**src/rtl/mux2_rr_arbiter_if.sv**
```systemverilog
// ---------------------------------------------------------------------------
// mux2_rr_arbiter_if
//   Groups the request/handshake signals between two requesters, the
//   2-input bus multiplexer and its downstream consumer, around the
//   mux2_rr_arbiter control stage.
//
//   Parameter:
//     cntBits   width of the completed-transfer counter
//
//   Signals:
//     req_0     channel 0 request, held high until ack_0
//     req_1     channel 1 request, held high until ack_1
//     outReady  downstream consumer accepts the mux output this cycle
//     sel       mux select (0 = channel 0, 1 = channel 1), registered
//     enable    mux enable / output-valid to downstream, registered
//     ack_0     one-cycle acknowledge to channel 0 on acceptance
//     ack_1     one-cycle acknowledge to channel 1 on acceptance
//     xferCount completed transfers, modulo 2^cntBits
//
//   Modports:
//     master    the arbiter side (drives sel/enable/acks/count)
//     slave     the requester / consumer side
// ---------------------------------------------------------------------------
interface mux2_rr_arbiter_if #(
  parameter int cntBits = 8
);

  logic               req_0;
  logic               req_1;
  logic               outReady;
  logic               sel;
  logic               enable;
  logic               ack_0;
  logic               ack_1;
  logic [cntBits-1:0] xferCount;

  modport master (
    input  req_0,
    input  req_1,
    input  outReady,
    output sel,
    output enable,
    output ack_0,
    output ack_1,
    output xferCount
  );

  modport slave (
    output req_0,
    output req_1,
    output outReady,
    input  sel,
    input  enable,
    input  ack_0,
    input  ack_1,
    input  xferCount
  );

endinterface : mux2_rr_arbiter_if

```
**src/rtl/mux2_rr_arbiter.sv**
```systemverilog
// ---------------------------------------------------------------------------
// mux2_rr_arbiter
//   Control stage sitting directly upstream of a 2-input bus multiplexer.
//   Arbitrates between two requesters with round-robin fairness, drives the
//   mux sel/enable, holds the grant until the downstream consumer accepts,
//   acknowledges the winner on acceptance and counts completed transfers.
//   No data passes through this block.
//
//   Parameter:
//     cntBits   width of the completed-transfer counter (default 8)
//
//   Ports:
//     clock     system clock, rising-edge
//     resetN    asynchronous active-low reset
//     bus       mux2_rr_arbiter_if.master (req_0/req_1/outReady in;
//               sel/enable/ack_0/ack_1/xferCount out)
// ---------------------------------------------------------------------------
module mux2_rr_arbiter #(
  parameter int cntBits = 8
) (
  input  logic                  clock,
  input  logic                  resetN,
  mux2_rr_arbiter_if.master     bus
);

  // Single-bit encoding: the state flop is itself the registered enable.
  typedef enum logic {
    ST_IDLE = 1'b0,
    ST_BUSY = 1'b1
  } state_e;

  localparam logic [cntBits-1:0] CNT_ZERO = '0;
  localparam logic [cntBits-1:0] CNT_ONE  = cntBits'(1);

  state_e             state_q;
  state_e             state_d;
  logic               sel_q;
  logic               sel_d;
  logic               last_grant_q;
  logic               last_grant_d;
  logic [cntBits-1:0] count_q;
  logic [cntBits-1:0] count_d;

  logic               busy_s;
  logic               xfer_s;
  logic               req_sel_s;
  logic               req_other_s;

  // Decode the request of the granted channel and of the other channel,
  // and the transfer condition (grant held and consumer accepting).
  always_comb begin
    busy_s      = (state_q == ST_BUSY);
    req_sel_s   = sel_q ? bus.req_1 : bus.req_0;
    req_other_s = sel_q ? bus.req_0 : bus.req_1;
    xfer_s      = busy_s && bus.outReady;
  end

  // Next-state logic for the grant FSM, select, round-robin pointer and count.
  always_comb begin
    state_d      = state_q;
    sel_d        = sel_q;
    last_grant_d = last_grant_q;
    count_d      = count_q;

    case (state_q)
      ST_IDLE: begin
        // outReady is deliberately ignored here: nothing is granted yet.
        if (bus.req_0 && bus.req_1) begin
          // Contention: the channel not served last wins.
          state_d = ST_BUSY;
          sel_d   = ~last_grant_q;
        end else if (bus.req_0) begin
          state_d = ST_BUSY;
          sel_d   = 1'b0;
        end else if (bus.req_1) begin
          state_d = ST_BUSY;
          sel_d   = 1'b1;
        end else begin
          state_d = ST_IDLE;
        end
      end

      ST_BUSY: begin
        if (xfer_s) begin
          last_grant_d = sel_q;
          count_d      = count_q + CNT_ONE;
          if (req_other_s) begin
            // Back-to-back handoff to the waiting channel, no bubble.
            state_d = ST_BUSY;
            sel_d   = ~sel_q;
          end else begin
            // The served channel must pass through IDLE before it can be
            // granted again, which keeps the arbitration fair.
            state_d = ST_IDLE;
          end
        end else if (!req_sel_s) begin
          // Requester withdrew before acceptance: release without ack,
          // count or round-robin update.
          state_d = ST_IDLE;
        end else begin
          state_d = ST_BUSY;
        end
      end

      default: begin
        state_d      = ST_IDLE;
        sel_d        = 1'b0;
        last_grant_d = 1'b1;
        count_d      = CNT_ZERO;
      end
    endcase
  end

  // State, select, round-robin pointer and transfer counter registers.
  always_ff @(posedge clock or negedge resetN) begin
    if (!resetN) begin
      state_q      <= ST_IDLE;
      sel_q        <= 1'b0;
      last_grant_q <= 1'b1;   // channel 0 wins the first contention
      count_q      <= CNT_ZERO;
    end else begin
      state_q      <= state_d;
      sel_q        <= sel_d;
      last_grant_q <= last_grant_d;
      count_q      <= count_d;
    end
  end

  // Outputs: sel/enable/count come straight from flops; acks are the
  // combinational transfer strobe steered by the frozen select.
  always_comb begin
    bus.sel       = sel_q;
    bus.enable    = busy_s;
    bus.xferCount = count_q;
    bus.ack_0     = xfer_s && !sel_q;
    bus.ack_1     = xfer_s && sel_q;
  end

endmodule : mux2_rr_arbiter

```
**src/flat_wrapper.sv**
```systemverilog
// flat-port wrapper written by rule: the top's interface ports become plain ports
module mux2_rr_arbiter_flat 
#(
  parameter int cntBits = 8
)
  (clock, resetN, bus_req_0, bus_req_1, bus_outReady, bus_sel, bus_enable, bus_ack_0, bus_ack_1, bus_xferCount);
  mux2_rr_arbiter_if #(.cntBits(cntBits)) bus_i ();
  input  logic clock;
  input  logic resetN;
  input wire logic [$bits(bus_i.req_0)-1:0] bus_req_0;
  input wire logic [$bits(bus_i.req_1)-1:0] bus_req_1;
  input wire logic [$bits(bus_i.outReady)-1:0] bus_outReady;
  output wire logic [$bits(bus_i.sel)-1:0] bus_sel;
  output wire logic [$bits(bus_i.enable)-1:0] bus_enable;
  output wire logic [$bits(bus_i.ack_0)-1:0] bus_ack_0;
  output wire logic [$bits(bus_i.ack_1)-1:0] bus_ack_1;
  output wire logic [$bits(bus_i.xferCount)-1:0] bus_xferCount;
  assign bus_i.req_0 = bus_req_0;
  assign bus_i.req_1 = bus_req_1;
  assign bus_i.outReady = bus_outReady;
  assign bus_sel = bus_i.sel;
  assign bus_enable = bus_i.enable;
  assign bus_ack_0 = bus_i.ack_0;
  assign bus_ack_1 = bus_i.ack_1;
  assign bus_xferCount = bus_i.xferCount;
  mux2_rr_arbiter #(.cntBits(cntBits)) u_core (.clock(clock), .resetN(resetN), .bus(bus_i));
endmodule
```
**config.mk**
```make
export PLATFORM = ihp-sg13g2
export DESIGN_NAME = mux2_rr_arbiter_flat
export DESIGN_NICKNAME = d
export VERILOG_FILES = /design/src/rtl/mux2_rr_arbiter_if.sv /design/src/rtl/mux2_rr_arbiter.sv /design/src/flat_wrapper.sv
export SDC_FILE = /design/constraint.sdc
export NUM_CORES = 1
export LEC_CHECK = 0
export BUFFER_PORTS_ARGS = -buffer_cell sg13g2_buf_2
export CAP_MARGIN = 20
export CORE_AREA = 22 22 85 88
export CTS_CLUSTER_DIAMETER = 60
export DETAILED_ROUTE_END_ITERATION = 10
export DIE_AREA = 0 0 107 110
export PLACE_DENSITY = 0.54
export SYNTH_ARGS = -nofsm -noshare
export SYNTH_HDL_FRONTEND = slang
export SYNTH_SLANG_ARGS = --single-unit
```
**constraint.sdc**
```tcl
create_clock -name clock -period 1 [get_ports clock]
set_input_delay 0.1 -clock clock [delete_from_list [all_inputs] [get_ports clock]]
set_output_delay 0.1 -clock clock [all_outputs]
set_load 0.005 [all_outputs]
```
**ihp-sg13g2_excerpts/config.mk**
```make
# Some lines of ihp-sg13g2/config.mk
# A value set with ?= is a default, which the design's own settings replace.
export DONT_USE_CELLS += \
sg13g2_lgcp_1 \
sg13g2_sighold \
sg13g2_slgcp_1 \
sg13g2_dfrbp_2
export CORE_MARGIN ?= 17.5
export PLACE_DENSITY ?= 0.65
export MIN_ROUTING_LAYER    ?= Metal2
export MAX_ROUTING_LAYER    ?= Metal5
```
**ihp-sg13g2_excerpts/tech.lef**
```lef
# Some lines of ihp-sg13g2/lef/sg13g2_tech.lef
LAYER Metal1
  TYPE ROUTING ;
  DIRECTION HORIZONTAL ;
  PITCH 0.42 ;
  WIDTH 0.16 ;
END Metal1
LAYER Metal2
  TYPE ROUTING ;
  DIRECTION VERTICAL ;
  PITCH 0.48 ;
  WIDTH 0.20 ;
END Metal2
LAYER Metal3
  TYPE ROUTING ;
  DIRECTION HORIZONTAL ;
  PITCH 0.42 ;
  WIDTH 0.20 ;
END Metal3
LAYER Metal4
  TYPE ROUTING ;
  DIRECTION VERTICAL ;
  PITCH 0.48 ;
  WIDTH 0.20 ;
END Metal4
LAYER Metal5
  TYPE ROUTING ;
  DIRECTION HORIZONTAL ;
  PITCH 0.42 ;
  WIDTH 0.20 ;
END Metal5
# Some lines of ihp-sg13g2/lef/sg13g2_stdcell.lef
SITE CoreSite
  CLASS CORE ;
  SIZE 0.48 BY 3.78 ;
END CoreSite
```
**ihp-sg13g2_excerpts/setRC.tcl**
```tcl
# Some lines of ihp-sg13g2/setRC.tcl
# Resistance in kohm and capacitance in pF, per um of wire. Final timing uses extracted values instead.
set_layer_rc -layer Metal2 -resistance 2.53519E-03 -capacitance 1.69121E-04
set_layer_rc -layer Metal3 -resistance 1.54329E-03 -capacitance 1.82832E-04
set_layer_rc -layer Metal4 -resistance 6.31424E-04 -capacitance 1.66454E-04
set_layer_rc -layer Metal5 -resistance 6.84051E-04 -capacitance 8.57431E-05
set_wire_rc -signal -resistance 2.07259E-03 -capacitance 1.73072E-04
set_wire_rc -clock -resistance 2.48603E-03 -capacitance 1.44812E-04
```
**ihp-sg13g2_excerpts/cells.lib**
```liberty
/* Parts of the Liberty data used for synthesis and timing (excerpt, values as in the source). It
   holds, for a selection of cell families, the type with the most instances after synthesis (run
   1). Some cells of the worst setup path after layout (run 1) are included. Some of that path's
   arcs have their delay table, in full. The other tables are samples, cut to their first index
   points. Everything else is left out. */
/* ihp-sg13g2/lib/sg13g2_stdcell_typ_1p20V_25C.lib */
library (sg13g2_stdcell_typ_1p20V_25C) {
  delay_model : table_lookup;
  capacitive_load_unit (1,pf);
  leakage_power_unit : "1pW";
  time_unit : "1ns";
  voltage_unit : "1V";
  nom_temperature : 25;
  nom_voltage : 1.2;
  operating_conditions (sg13g2_stdcell_typ_1p20V_25C) {
    process : 1;
    temperature : 25;
    voltage : 1.2;
  }
  power_lut_template (POWER_7x7ds1) {
    variable_1 : input_transition_time;
    variable_2 : total_output_net_capacitance;
  }
  lu_table_template (TIMING_DELAY_7x7ds1) {
    variable_1 : input_net_transition;
    variable_2 : total_output_net_capacitance;
  }
  power_lut_template (passive_POWER_7x1ds1) {
    variable_1 : input_transition_time;
  }
  cell (sg13g2_a21oi_1) {
    area : 9.072;
    cell_leakage_power : 114.477;
    pin (Y) {
      direction : "output";
      function : "!((A1*A2)+B1)";
    }
    pin (A1) {
      direction : "input";
      capacitance : 0.00301392;
    }
    pin (A2) {
      direction : "input";
      capacitance : 0.00304949;
    }
    pin (B1) {
      direction : "input";
      capacitance : 0.00287829;
    }
  }
  cell (sg13g2_buf_4) {
    area : 14.5152;
    pin (X) {
      direction : "output";
      function : "A";
      timing () {
        related_pin : "A";
        timing_sense : positive_unate;
        timing_type : combinational;
        cell_fall (TIMING_DELAY_7x7ds1) {
          index_1 ("0.0186, 0.0966, 0.174, 0.3294, 0.6408, 1.263, 2.5074");
          index_2 ("0.001, 0.0936, 0.156, 0.2592, 0.432, 0.72, 1.2");
          values ( \
            "0.0624446, 0.126646, 0.162059, 0.219971, 0.3164, 0.47678, 0.744084", \
            "0.0998451, 0.165055, 0.200625, 0.258456, 0.354944, 0.515315, 0.782426", \
            "0.124525, 0.191821, 0.227359, 0.285247, 0.381483, 0.541902, 0.809068", \
            "0.159644, 0.231784, 0.267445, 0.325087, 0.421314, 0.581694, 0.848629", \
            "0.206049, 0.287523, 0.324136, 0.381138, 0.476863, 0.636349, 0.903047", \
            "0.260422, 0.356317, 0.393672, 0.451581, 0.546171, 0.704788, 0.970741", \
            "0.316414, 0.433542, 0.476436, 0.536923, 0.632485, 0.792146, 1.05667" \
          );
        }
      }
    }
    pin (A) {
      direction : "input";
      capacitance : 0.00370215;
    }
  }
  cell (sg13g2_dfrbpq_1) {
    area : 48.9888;
    cell_leakage_power : 510.516;
    pin (Q) {
      direction : "output";
      function : "IQ";
      timing () {
        related_pin : "CLK";
        timing_sense : non_unate;
        timing_type : rising_edge;
        cell_rise (TIMING_DELAY_7x7ds1) {
          index_1 ("0.0186, 0.0966, 0.174, 0.3294, 0.6408, 1.263, 2.5074");
          index_2 ("0.001, 0.0234, 0.039, 0.0648, 0.108, 0.18, 0.3");
          values ( \
            "0.156312, 0.221556, 0.264872, 0.336742, 0.456284, 0.655461, 0.98727", \
            "0.193883, 0.259702, 0.303134, 0.374646, 0.494267, 0.693571, 1.02603", \
            "0.219552, 0.28525, 0.328671, 0.400172, 0.519756, 0.718981, 1.05283", \
            "0.258003, 0.323679, 0.367198, 0.438686, 0.558207, 0.75734, 1.0894", \
            "0.313349, 0.378983, 0.422406, 0.494019, 0.613563, 0.812697, 1.14462", \
            "0.389671, 0.455303, 0.498808, 0.570266, 0.689911, 0.889149, 1.22102", \
            "0.492522, 0.55849, 0.601935, 0.673454, 0.793027, 0.992345, 1.32417" \
          );
        }
      }
    }
    pin (CLK) {
      direction : "input";
      capacitance : 0.00276968;
      internal_power () {
        rise_power (passive_POWER_7x1ds1) {
          index_1 ("0.0186, 0.0966");
          values ( \
            "0.0110468, 0.0106605" \
          );
        }
      }
    }
    pin (D) {
      direction : "input";
      capacitance : 0.00141962;
    }
    pin (RESET_B) {
      direction : "input";
      capacitance : 0.00508666;
    }
    ff (IQ,IQN) {
      clear : "RESET_B'";
      clocked_on : "CLK";
      next_state : "D";
    }
  }
  cell (sg13g2_nand4_1) {
    area : 10.8864;
    pin (Y) {
      direction : "output";
      function : "!(A*B*C*D)";
      timing () {
        related_pin : "C";
        timing_sense : negative_unate;
        timing_type : combinational;
        cell_fall (TIMING_DELAY_7x7ds1) {
          index_1 ("0.0186, 0.0966, 0.174, 0.3294, 0.6408, 1.263, 2.5074");
          index_2 ("0.001, 0.0234, 0.039, 0.0648, 0.108, 0.18, 0.3");
          values ( \
            "0.0791897, 0.257114, 0.379621, 0.581898, 0.920276, 1.48483, 2.42468", \
            "0.10484, 0.287102, 0.410026, 0.612881, 0.951772, 1.51633, 2.45636", \
            "0.122763, 0.31317, 0.436788, 0.639716, 0.978718, 1.5433, 2.48382", \
            "0.149237, 0.359991, 0.487556, 0.692292, 1.03187, 1.59691, 2.53813", \
            "0.184844, 0.43981, 0.57861, 0.793643, 1.13878, 1.70466, 2.64554", \
            "0.231357, 0.56474, 0.728882, 0.968928, 1.3381, 1.91894, 2.86522", \
            "0.305536, 0.750595, 0.96008, 1.24848, 1.67121, 2.30329, 3.28792" \
          );
        }
      }
    }
    pin (A) {
      direction : "input";
      capacitance : 0.00287103;
    }
    pin (B) {
      direction : "input";
      capacitance : 0.00301034;
    }
    pin (C) {
      direction : "input";
      capacitance : 0.00302907;
    }
    pin (D) {
      direction : "input";
      capacitance : 0.00299934;
    }
  }
  cell (sg13g2_nor2_1) {
    area : 7.2576;
    cell_leakage_power : 82.9235;
    pin (Y) {
      direction : "output";
      function : "!(A+B)";
    }
    pin (A) {
      direction : "input";
      capacitance : 0.00304068;
    }
    pin (B) {
      direction : "input";
      capacitance : 0.00291906;
    }
  }
  cell (sg13g2_xnor2_1) {
    area : 14.5152;
    cell_leakage_power : 194.767;
    pin (Y) {
      direction : "output";
      function : "!(A^B)";
      internal_power () {
        related_pin : "B";
        rise_power (POWER_7x7ds1) {
          index_1 ("0.0186, 0.0966, 0.174");
          index_2 ("0.001, 0.0234, 0.039");
          values ( \
            "0.00795466, 0.0079216, 0.00774113", \
            "0.00761747, 0.00777512, 0.00773681", \
            "0.00762305, 0.00778906, 0.00773407" \
          );
        }
      }
    }
    pin (A) {
      direction : "input";
      capacitance : 0.00562179;
    }
    pin (B) {
      direction : "input";
      capacitance : 0.00508831;
    }
  }
}
```
* After elaboration in Yosys (flattened, before gate mapping)
Cells that the tools add are included.
** Storage, ports and cells
- Register bits after elaboration :: 11
- Latch bits :: 0
- Input bits :: 5
- RAM bits :: 0
- ROM bits :: 0
- Memories kept :: 0
- Logic and storage cells :: 33
** Operators by class
- Shift-type cells :: 0
- Magnitude comparators :: 0
- Eq/ne operators :: 3
- Divide/modulo/power cells :: 0
- Muxes and demuxes :: 15
- Multiply operators :: 0
- Add/sub/neg operators :: 1
- Bitwise logic cells :: 3
- Reduce and logical (&&, ||, !) cells :: 7
** Operators with widths (number)
- two-way mux 1 bit :: 13
- adder 8 x 1 -> 8 bit, second input constant :: 1
- logical AND 1 bit :: 4
- != test 2 bit, second input constant :: 2
- != test 4 x 3 -> 1 bit, second input constant :: 1
- one-hot mux 1 bit (2 select lines) :: 2
- NOT 1 bit :: 3
- AND reduction 3 bit :: 1
- AND reduction 2 bit :: 1
- zero test 1 bit :: 1

* Depth between registers and ports, before layout
Gate-level depths: netlist (run 1).
- Word-level depth :: 4
- Depth in mapped cells :: 4
- Gate-level depth less buffers :: 3

* Worst setup path before layout (run 1)
No wires, ideal clock.
- Path type :: reg-to-reg
- From :: register u_core.state_q (netlist: u_core.bus.enable)
- To :: register u_core.count_q[7] (netlist: u_core.bus.xferCount[7])
- Setup time :: 0.123 ns
- Arrival time :: 0.716 ns
- Setup slack :: 0.161 ns
- Cell stages (with the launch flop) :: 4
- Clock period less this slack :: 0.839 ns
- Path through :: dfrbpq_1 -> nand4_1 -> nor3_1 -> xor2_1
** Between the ends
- Cells in the longest elaborated chain, start to end :: 2
** Ends and longest elaborated chain
- start, declared :: RTL line mux2_rr_arbiter.sv:35 : state_e state_q;
- start signal, assigned :: RTL line mux2_rr_arbiter.sv:122 : state_q <= state_d;
- logical AND 1 bit :: RTL line mux2_rr_arbiter.sv:55 : xfer_s = busy_s && bus.outReady;
- AND reduction 2 bit (no line) (*)
- end signal, assigned :: RTL line mux2_rr_arbiter.sv:125 : count_q <= count_d;
- end, declared :: RTL line mux2_rr_arbiter.sv:41 : logic [cntBits-1:0] count_q;
Every way passes the cells marked *; elsewhere a longest branch is shown, timed or not.
A chain may end at the register's enable or synchronous reset.

* Worst setup path after layout (run 1)
- From :: register u_core.count_q[0] (netlist: u_core.bus.xferCount[0])
- To :: register u_core.count_q[7] (netlist: u_core.bus.xferCount[7])
** Between the ends
- Cells in the longest elaborated chain, start to end :: 1
** Ends and longest elaborated chain
- adder 8 x 1 -> 8 bit :: RTL line mux2_rr_arbiter.sv:86 : count_d = count_q + CNT_ONE;
No other way between the ends.

* Cells and area after synthesis (run 1), for the excerpt's cell types
** Instances and area
- dfrbpq_1 :: number 11, area 538.9 um^2
- xnor2_1 :: number 5, area 72.6 um^2
- nor2_1 :: number 4, area 29.0 um^2
- a21oi_1 :: number 3, area 27.2 um^2
- nand4_1 :: number 2, area 21.8 um^2
- types not in the excerpt (12) :: number 21, area 208.6 um^2
- total :: number 46, area 898.1 um^2

* Cell delays on the worst setup path of the routed design (run 1)
Loads are pin plus wire capacitance. Wire resistance can move a delay away from a plain table lookup.
** Start of the path
- Path type :: reg-to-reg
- Launch clock arrival :: 0.1632 ns
** Arcs
- dfrbpq_1 :: pins CLK -> Q, edge in and out rise -> rise, input wire delay 0.0000 ns, slew at the input 0.0657 ns, fanout 5, load 0.0250 pF, arc delay 0.2488 ns
- nand4_1 :: pins C -> Y, edge in and out rise -> fall, input wire delay 0.0002 ns, slew at the input 0.1072 ns, fanout 1, load 0.0040 pF, arc delay 0.1319 ns
- buf_4 :: pins A -> X, edge in and out fall -> fall, input wire delay 0.0000 ns, slew at the input 0.0911 ns, fanout 5, load 0.0200 pF, arc delay 0.1104 ns
- nor3_1 :: pins A -> Y, edge in and out fall -> rise, input wire delay 0.0004 ns, slew at the input 0.0314 ns, fanout 1, load 0.0066 pF, arc delay 0.1312 ns
- xor2_1 :: pins B -> X, edge in and out rise -> rise, input wire delay 0.0001 ns, slew at the input 0.1256 ns, fanout 1, load 0.0029 pF, arc delay 0.1254 ns
** At the end point
- Arrival time :: 0.9117 ns
- Required time :: 1.0385 ns
- Setup slack :: 0.1268 ns

==> results_dict.tcl, run 1 <==
set metrics [dict create \
    outcome "finished clean" \
    synth_compound_area_share_pct 5.65 \
    coreArea_mm2 0.00404 \
    holdWs_ps 73.5 \
    final_area_mm2 0.00110 \
    dp_hpwl_um 1330 \
    cts.sinks 11 \
    drt_iter0_drc 14 \
    clockRootBuffer "buf_2" \
    antenna_found_initial 0 \
    timing.rr.start "u_core.bus.xferCount[0]" \
    ioPinCount 17 \
    cp_num_buf_inv 1 \
    setup_violations 0 \
    grt_max_degree 8 \
    min-delay-start "bus_req_0" \
    cts_resized 0 \
    synth-xor-area-share_pct 14.5 \
    via_count 365 \
    dpl-instance-area_mm2 0.00105 \
    required_ps 1040 \
    syn-num-nets 51 \
    vias_per_cell 5.29 \
    drc 0 \
    metal4_usage_pct 0 \
    port_buffers 16 \
    nWellTaps 0 \
    syn2layout_area_growth_pct 23.0 \
    clk_path_buf_depth 2 \
    synth_cell_types 17 \
    max_freq_mhz 1150 \
    p_leak_nw 186 \
    grt-ovfl-total 0 \
    slew_violations 0 \
    critical_path_cell_count 4 \
    synth.area.mux_share_pct 2.02 \
    finalSetupTns_ps 0 \
    num_rows 17 \
    die-area_mm2 0.0118 \
    timing.final.crit_share_pct 87.3 \
    yosysSeqAreaShare_pct 60.0 \
    power_density_mw_per_mm2 1260 \
    clk_latency_ps 160 \
    cp-startpoint "u_core.bus.xferCount[0]" \
    wl_per_cell_um 24.2 \
    crit_family "simple AND/OR/NAND/NOR gates" \
    finalHoldViolCount 0 \
    cts_tree "built" \
    critPathMaxFanout 5 \
    start_util_pct 22.2 \
    cts_buffers 3 \
    grt.metal3_usage_pct 4.24 \
    min_period_ps 873 \
    synth_area_um2 898 \
    die_x_um 107 \
    diodes 0 \
    rsz0062_at_grt "false" \
    ys_ff_latch 11 \
    cap_viol_max_count 0 \
    yosysWarnings 1 \
    fin_util_pct 27.3 \
    critPathLaunchType "flop" \
    drtPass1Iterations 2 \
    grtUsagemetal2_pct 4.13 \
    worstRegToRegCells 4 \
    grt_usage_pct 2.10 \
    path_class "flop to flop" \
    hold_class "input pin to flop" \
    gp_congestion 0.500 \
    yosys.area_share.simple_pct 15.2 \
    path_clk_slew_ps 70 \
    grt_pass1_wl_um 2530 \
    worstHoldPathCells 2 \
    grt-busiest-layer "Metal3" \
    slew_headroom_pct 94.5 \
    worstPathCellList "nand4_1, buf_4, nor3_1, xor2_1" \
    clock_skew_ps 6.59 \
    ir_drop_mv 4.92 \
    nets 75 \
    netlist_instances 46 \
    grt_pass1_vias 379 \
    ys.flop_type "dfrbpq_1" \
    totalWireLength_um 1670 \
    slowest_delay_ps 250 \
    worstPathArrival_ps 910 \
    drive_above_1_share_pct 29.0 \
    crit_path_end_kind "flop" \
    postSynthAreaPerCell_um2 19.5 \
    cpMaxStageDelayCell "dfrbpq_1" \
    drv_fanout 0 \
    htree_levels 1 \
    die_y_um 110 \
    synth_comb_area_leader "simple AND/OR/NAND/NOR gates" \
    worst_pin_slew_ps 137 \
    ant_nets 0 \
]
path summary, 6_finish.rpt:
| kind | end | slack [ps] |
|---|---|---|
| setup / recovery | u_core.bus.xferCount[7] | 130 |
| hold / removal | u_core.bus.sel | 70 |
| setup reg to reg | u_core.bus.xferCount[7] | 130 |
| hold reg to reg | u_core.bus.xferCount[7] | 290 |
| max in group asynchronous | u_core.bus.enable | 630 |
| min in group asynchronous | u_core.bus.xferCount[5] | 170 |
per-stage QoR:
stage / worst slack (ps) / std cells / total power [mW]
2_1_floorplan: 161 / 46 / 1.07
3_3_place_gp: 124 / 63 / 1.25
3_5_place_dp: 73.8 / 63 / 1.26
4_1_cts: 37.0 / 67 / 1.41
5_1_grt: 58.2 / 69 / 1.48
6_report: 127 / 69 / 1.39
kinds of logic after synthesis:
logic type             count (synthesis)
AO/OA/AOI/OAI                          5
multiplexers                           1
XOR/XNOR                               9
buffers and inverters                  4
AND/OR/NAND/NOR                       16
flip-flops                            11
Yosys cell counts, drive strengths merged, types with 2 or more instances:
master  number  share of area (%)
dfrbpq      11                 60
xnor2        5                8.1
nor2         4                3.2
xor2         4                6.5
a21oi        3                3.0
inv          3                1.8
nand2        3                2.4
and2         2                2.0
nand4        2                2.4
nor3         2                2.0
routing by layer:
layer,vias to the layer above,routed length [µm]
Metal1,204,-
Metal5,-,0
Metal3,0,937
Metal2,161,732
Metal4,0,0
cell usage in the layout (no fill, tap or decap), types with 3 or more instances in the layout:
| cell type | instances |
|---|---|
| nand2_1 | 3 |
| xnor2_1 | 5 |
| nor2_1 | 4 |
| buf_1 | 3 |
| inv_1 | 4 |
| dfrbpq_1 | 11 |
| xor2_1 | 4 |
| buf_2 | 19 |
| a21oi_1 | 3 |
where the power goes:
group / switching, mW / internal (mW)
Combinational: 0.128 / 0.188
Clock: 0.0875 / 0.0629
Sequential: 0.110 / 0.816
Total: 0.325 / 1.07
sequential cells by signal, summed over array words and instances, names as in the netlist:
register and cells:
u_core.last_grant_q 1, u_core.bus.sel 1, u_core.bus.enable 1, u_core.bus.xferCount 8
cell type report:
class                   instances  area [µm²]
fillers                       287        2940
multi-input cells              31         336
clock inverters                 1        5.44
repair buffers                 20         181
inverters                       3        16.3
clock buffers                   3        27.2
flip-flops and latches         11         539
what timing repair did:
action,4_1_cts,5_1_grt
hold buffers,0,0
setup buffers,0,2
setup endpoints to repair,0,3
No activity file was read; power rests on OpenSTA's default activity.
==> inputs of run 2 (changes only) <==
--- a/config.mk
+++ b/config.mk
@@ -11,7 +11,6 @@
 export CTS_CLUSTER_DIAMETER = 60
 export DETAILED_ROUTE_END_ITERATION = 10
 export DIE_AREA = 0 0 107 110
-export PLACE_DENSITY = 0.54
 export SYNTH_ARGS = -nofsm -noshare
 export SYNTH_HDL_FRONTEND = slang
 export SYNTH_SLANG_ARGS = --single-unit
==> run 2 against run 1 <==
  * Utilization rose by 0.45 points
  * First-iteration DRC count is 29% higher
  * Die area is the same
  * Largest cell class unchanged
==> results_dict.tcl, run 2 (synthesis gave the netlist of run 1 again) <==
set metrics [dict create \
    outcome "finished clean" \
    min_period_ps 894 \
    worstPathCellList "nand4_1, buf_1, nor2_1, xnor2_1" \
    cp_num_buf_inv 1 \
    htree_levels 1 \
    slowest_delay_ps 230 \
    power_density_mw_per_mm2 1240 \
    n_fill_cell 292 \
    num_rows 17 \
    ir_drop_mv 4.40 \
    required_ps 1030 \
    final_area_mm2 0.00112 \
    cap_viol_max_count 0 \
    p_leak_nw 184 \
    grt_pass1_wl_um 2490 \
    drtPass1Iterations 4 \
    gp_congestion 0.533 \
    grt_pass1_vias 424 \
    final_cell_mix "buf_2, dfrbpq_1, buf_1" \
    fin_util_pct 27.8 \
    worst_pin_slew_ps 219 \
    wl_metal3_um 917 \
    wl_metal2_um 662 \
    totalWireLength_um 1610 \
    start_util_pct 22.2 \
    port_buffers 16 \
    coreArea_mm2 0.00404 \
    cts_buffers 3 \
    nWellTaps 0 \
    grt_max_degree 9 \
    setup_ws_ps 106 \
    finalHoldViolCount 0 \
    finalSetupTns_ps 0 \
    placed_cells 65 \
    crit_path_end_kind "flop" \
    worstPathArrival_ps 930 \
    path_class "flop to flop" \
    drive_above_1_share_pct 29.2 \
    wl_metal4_um 30 \
    setup_violations 0 \
    slew_headroom_pct 91.3 \
    dpl-instance-area_mm2 0.00107 \
    drc 0 \
    via_count 374 \
    rsz0062_at_grt "false" \
    diodes 0 \
    ioPinCount 17 \
    cpMaxStageDelayCell "dfrbpq_1" \
    ant_nets 0 \
    antenna_found_initial 0 \
    wl_per_cell_um 22.4 \
    largest_reg_flops 8 \
    crit_family "simple AND/OR/NAND/NOR gates" \
    drv_fanout 0 \
    slew_violations 0 \
    hold_class "input pin to flop" \
    critPathLaunchType "flop" \
    cts.sinks 11 \
    die_x_um 107 \
    finalNonFillerCells 72 \
    fin_total_pwr_mw 1.39 \
    pre_cts_ws_ps 112 \
    die_y_um 110 \
    vias_per_cell 5.19 \
    grt_usage_pct 2.04 \
    cts_tree "built" \
    clk_path_buf_depth 2 \
    register_area_um2 539 \
    mostFrequentLayoutCell "buf_2" \
    syn2layout_area_growth_pct 25.1 \
    path_clk_slew_ps 70 \
    hold_buffers 0 \
    clk_latency_ps 160 \
    drt_iter0_drc 18 \
    max_freq_mhz 1120 \
    timing.final.crit_share_pct 89.4 \
    nets 78 \
    critPathMaxFanout 4 \
    grt-ovfl-total 0 \
    multi_input_area_um2 337 \
    holdWs_ps 65.8 \
    clock_skew_ps 12.0 \
    dp_hpwl_um 1350 \
    clockRootBuffer "buf_2" \
    die-area_mm2 0.0118 \
]
## run 2: final timing paths
| path | from | to | slack [ps] | cells past startpoint |
|---|---|---|---|---|
| max in group asynchronous | resetN | u_core.bus.xferCount[3] | 590 | 2 |
| min in group asynchronous | resetN | u_core.bus.enable | 130 | 1 |
| worst min register to register | u_core.bus.xferCount[7] | u_core.bus.xferCount[7] | 290 | 1 |
| worst max register to register | u_core.bus.xferCount[1] | u_core.bus.xferCount[5] | 110 | 4 |
| worst max-delay path | u_core.bus.xferCount[1] | u_core.bus.xferCount[5] | 110 | 4 |
| worst min-delay path | bus_req_0 | u_core.bus.sel | 70 | 2 |
## run 2: final cells by class
cell class	count	area share [%]
inverters	3	1.45
clock inverters	1	0.485
flip-flops and latches	11	48.0
multi-input cells	31	30.0
clock buffers	3	2.42
repair buffers	23	17.6
## run 2: repair_timing
| item | in CTS | in global routing |
|---|---|---|
| endpoints found under the setup margin | 2 | 2 |
| gates resized for setup | 1 | 1 |
| pin swaps | 0 | 1 |
| setup buffers | 0 | 3 |
## run 2: power by group
group	total (mW)	internal [mW]	switching, mW
registers	0.908	0.815	0.0921
clock network	0.148	0.0628	0.0849
logic	0.337	0.196	0.142
total	1.39	1.07	0.319
## run 2: worst register-to-register path: cells and delay by family, from the launching register on
family                 cells  stage delay [ps]
AND/OR/NAND/NOR            2              300
flip-flops                 1              230
XOR/XNOR                   1              100
buffers and inverters      1              130
## run 2: per-layer routing
metal / up-vias / GRT usage, % / share of wire, %
Metal1: 211 / - / -
Metal2: 157 / 3.72 / 41
Metal3: 6 / 4.33 / 57
Metal4: 0 / 0 / 1.9
Metal5: - / 0 / 0
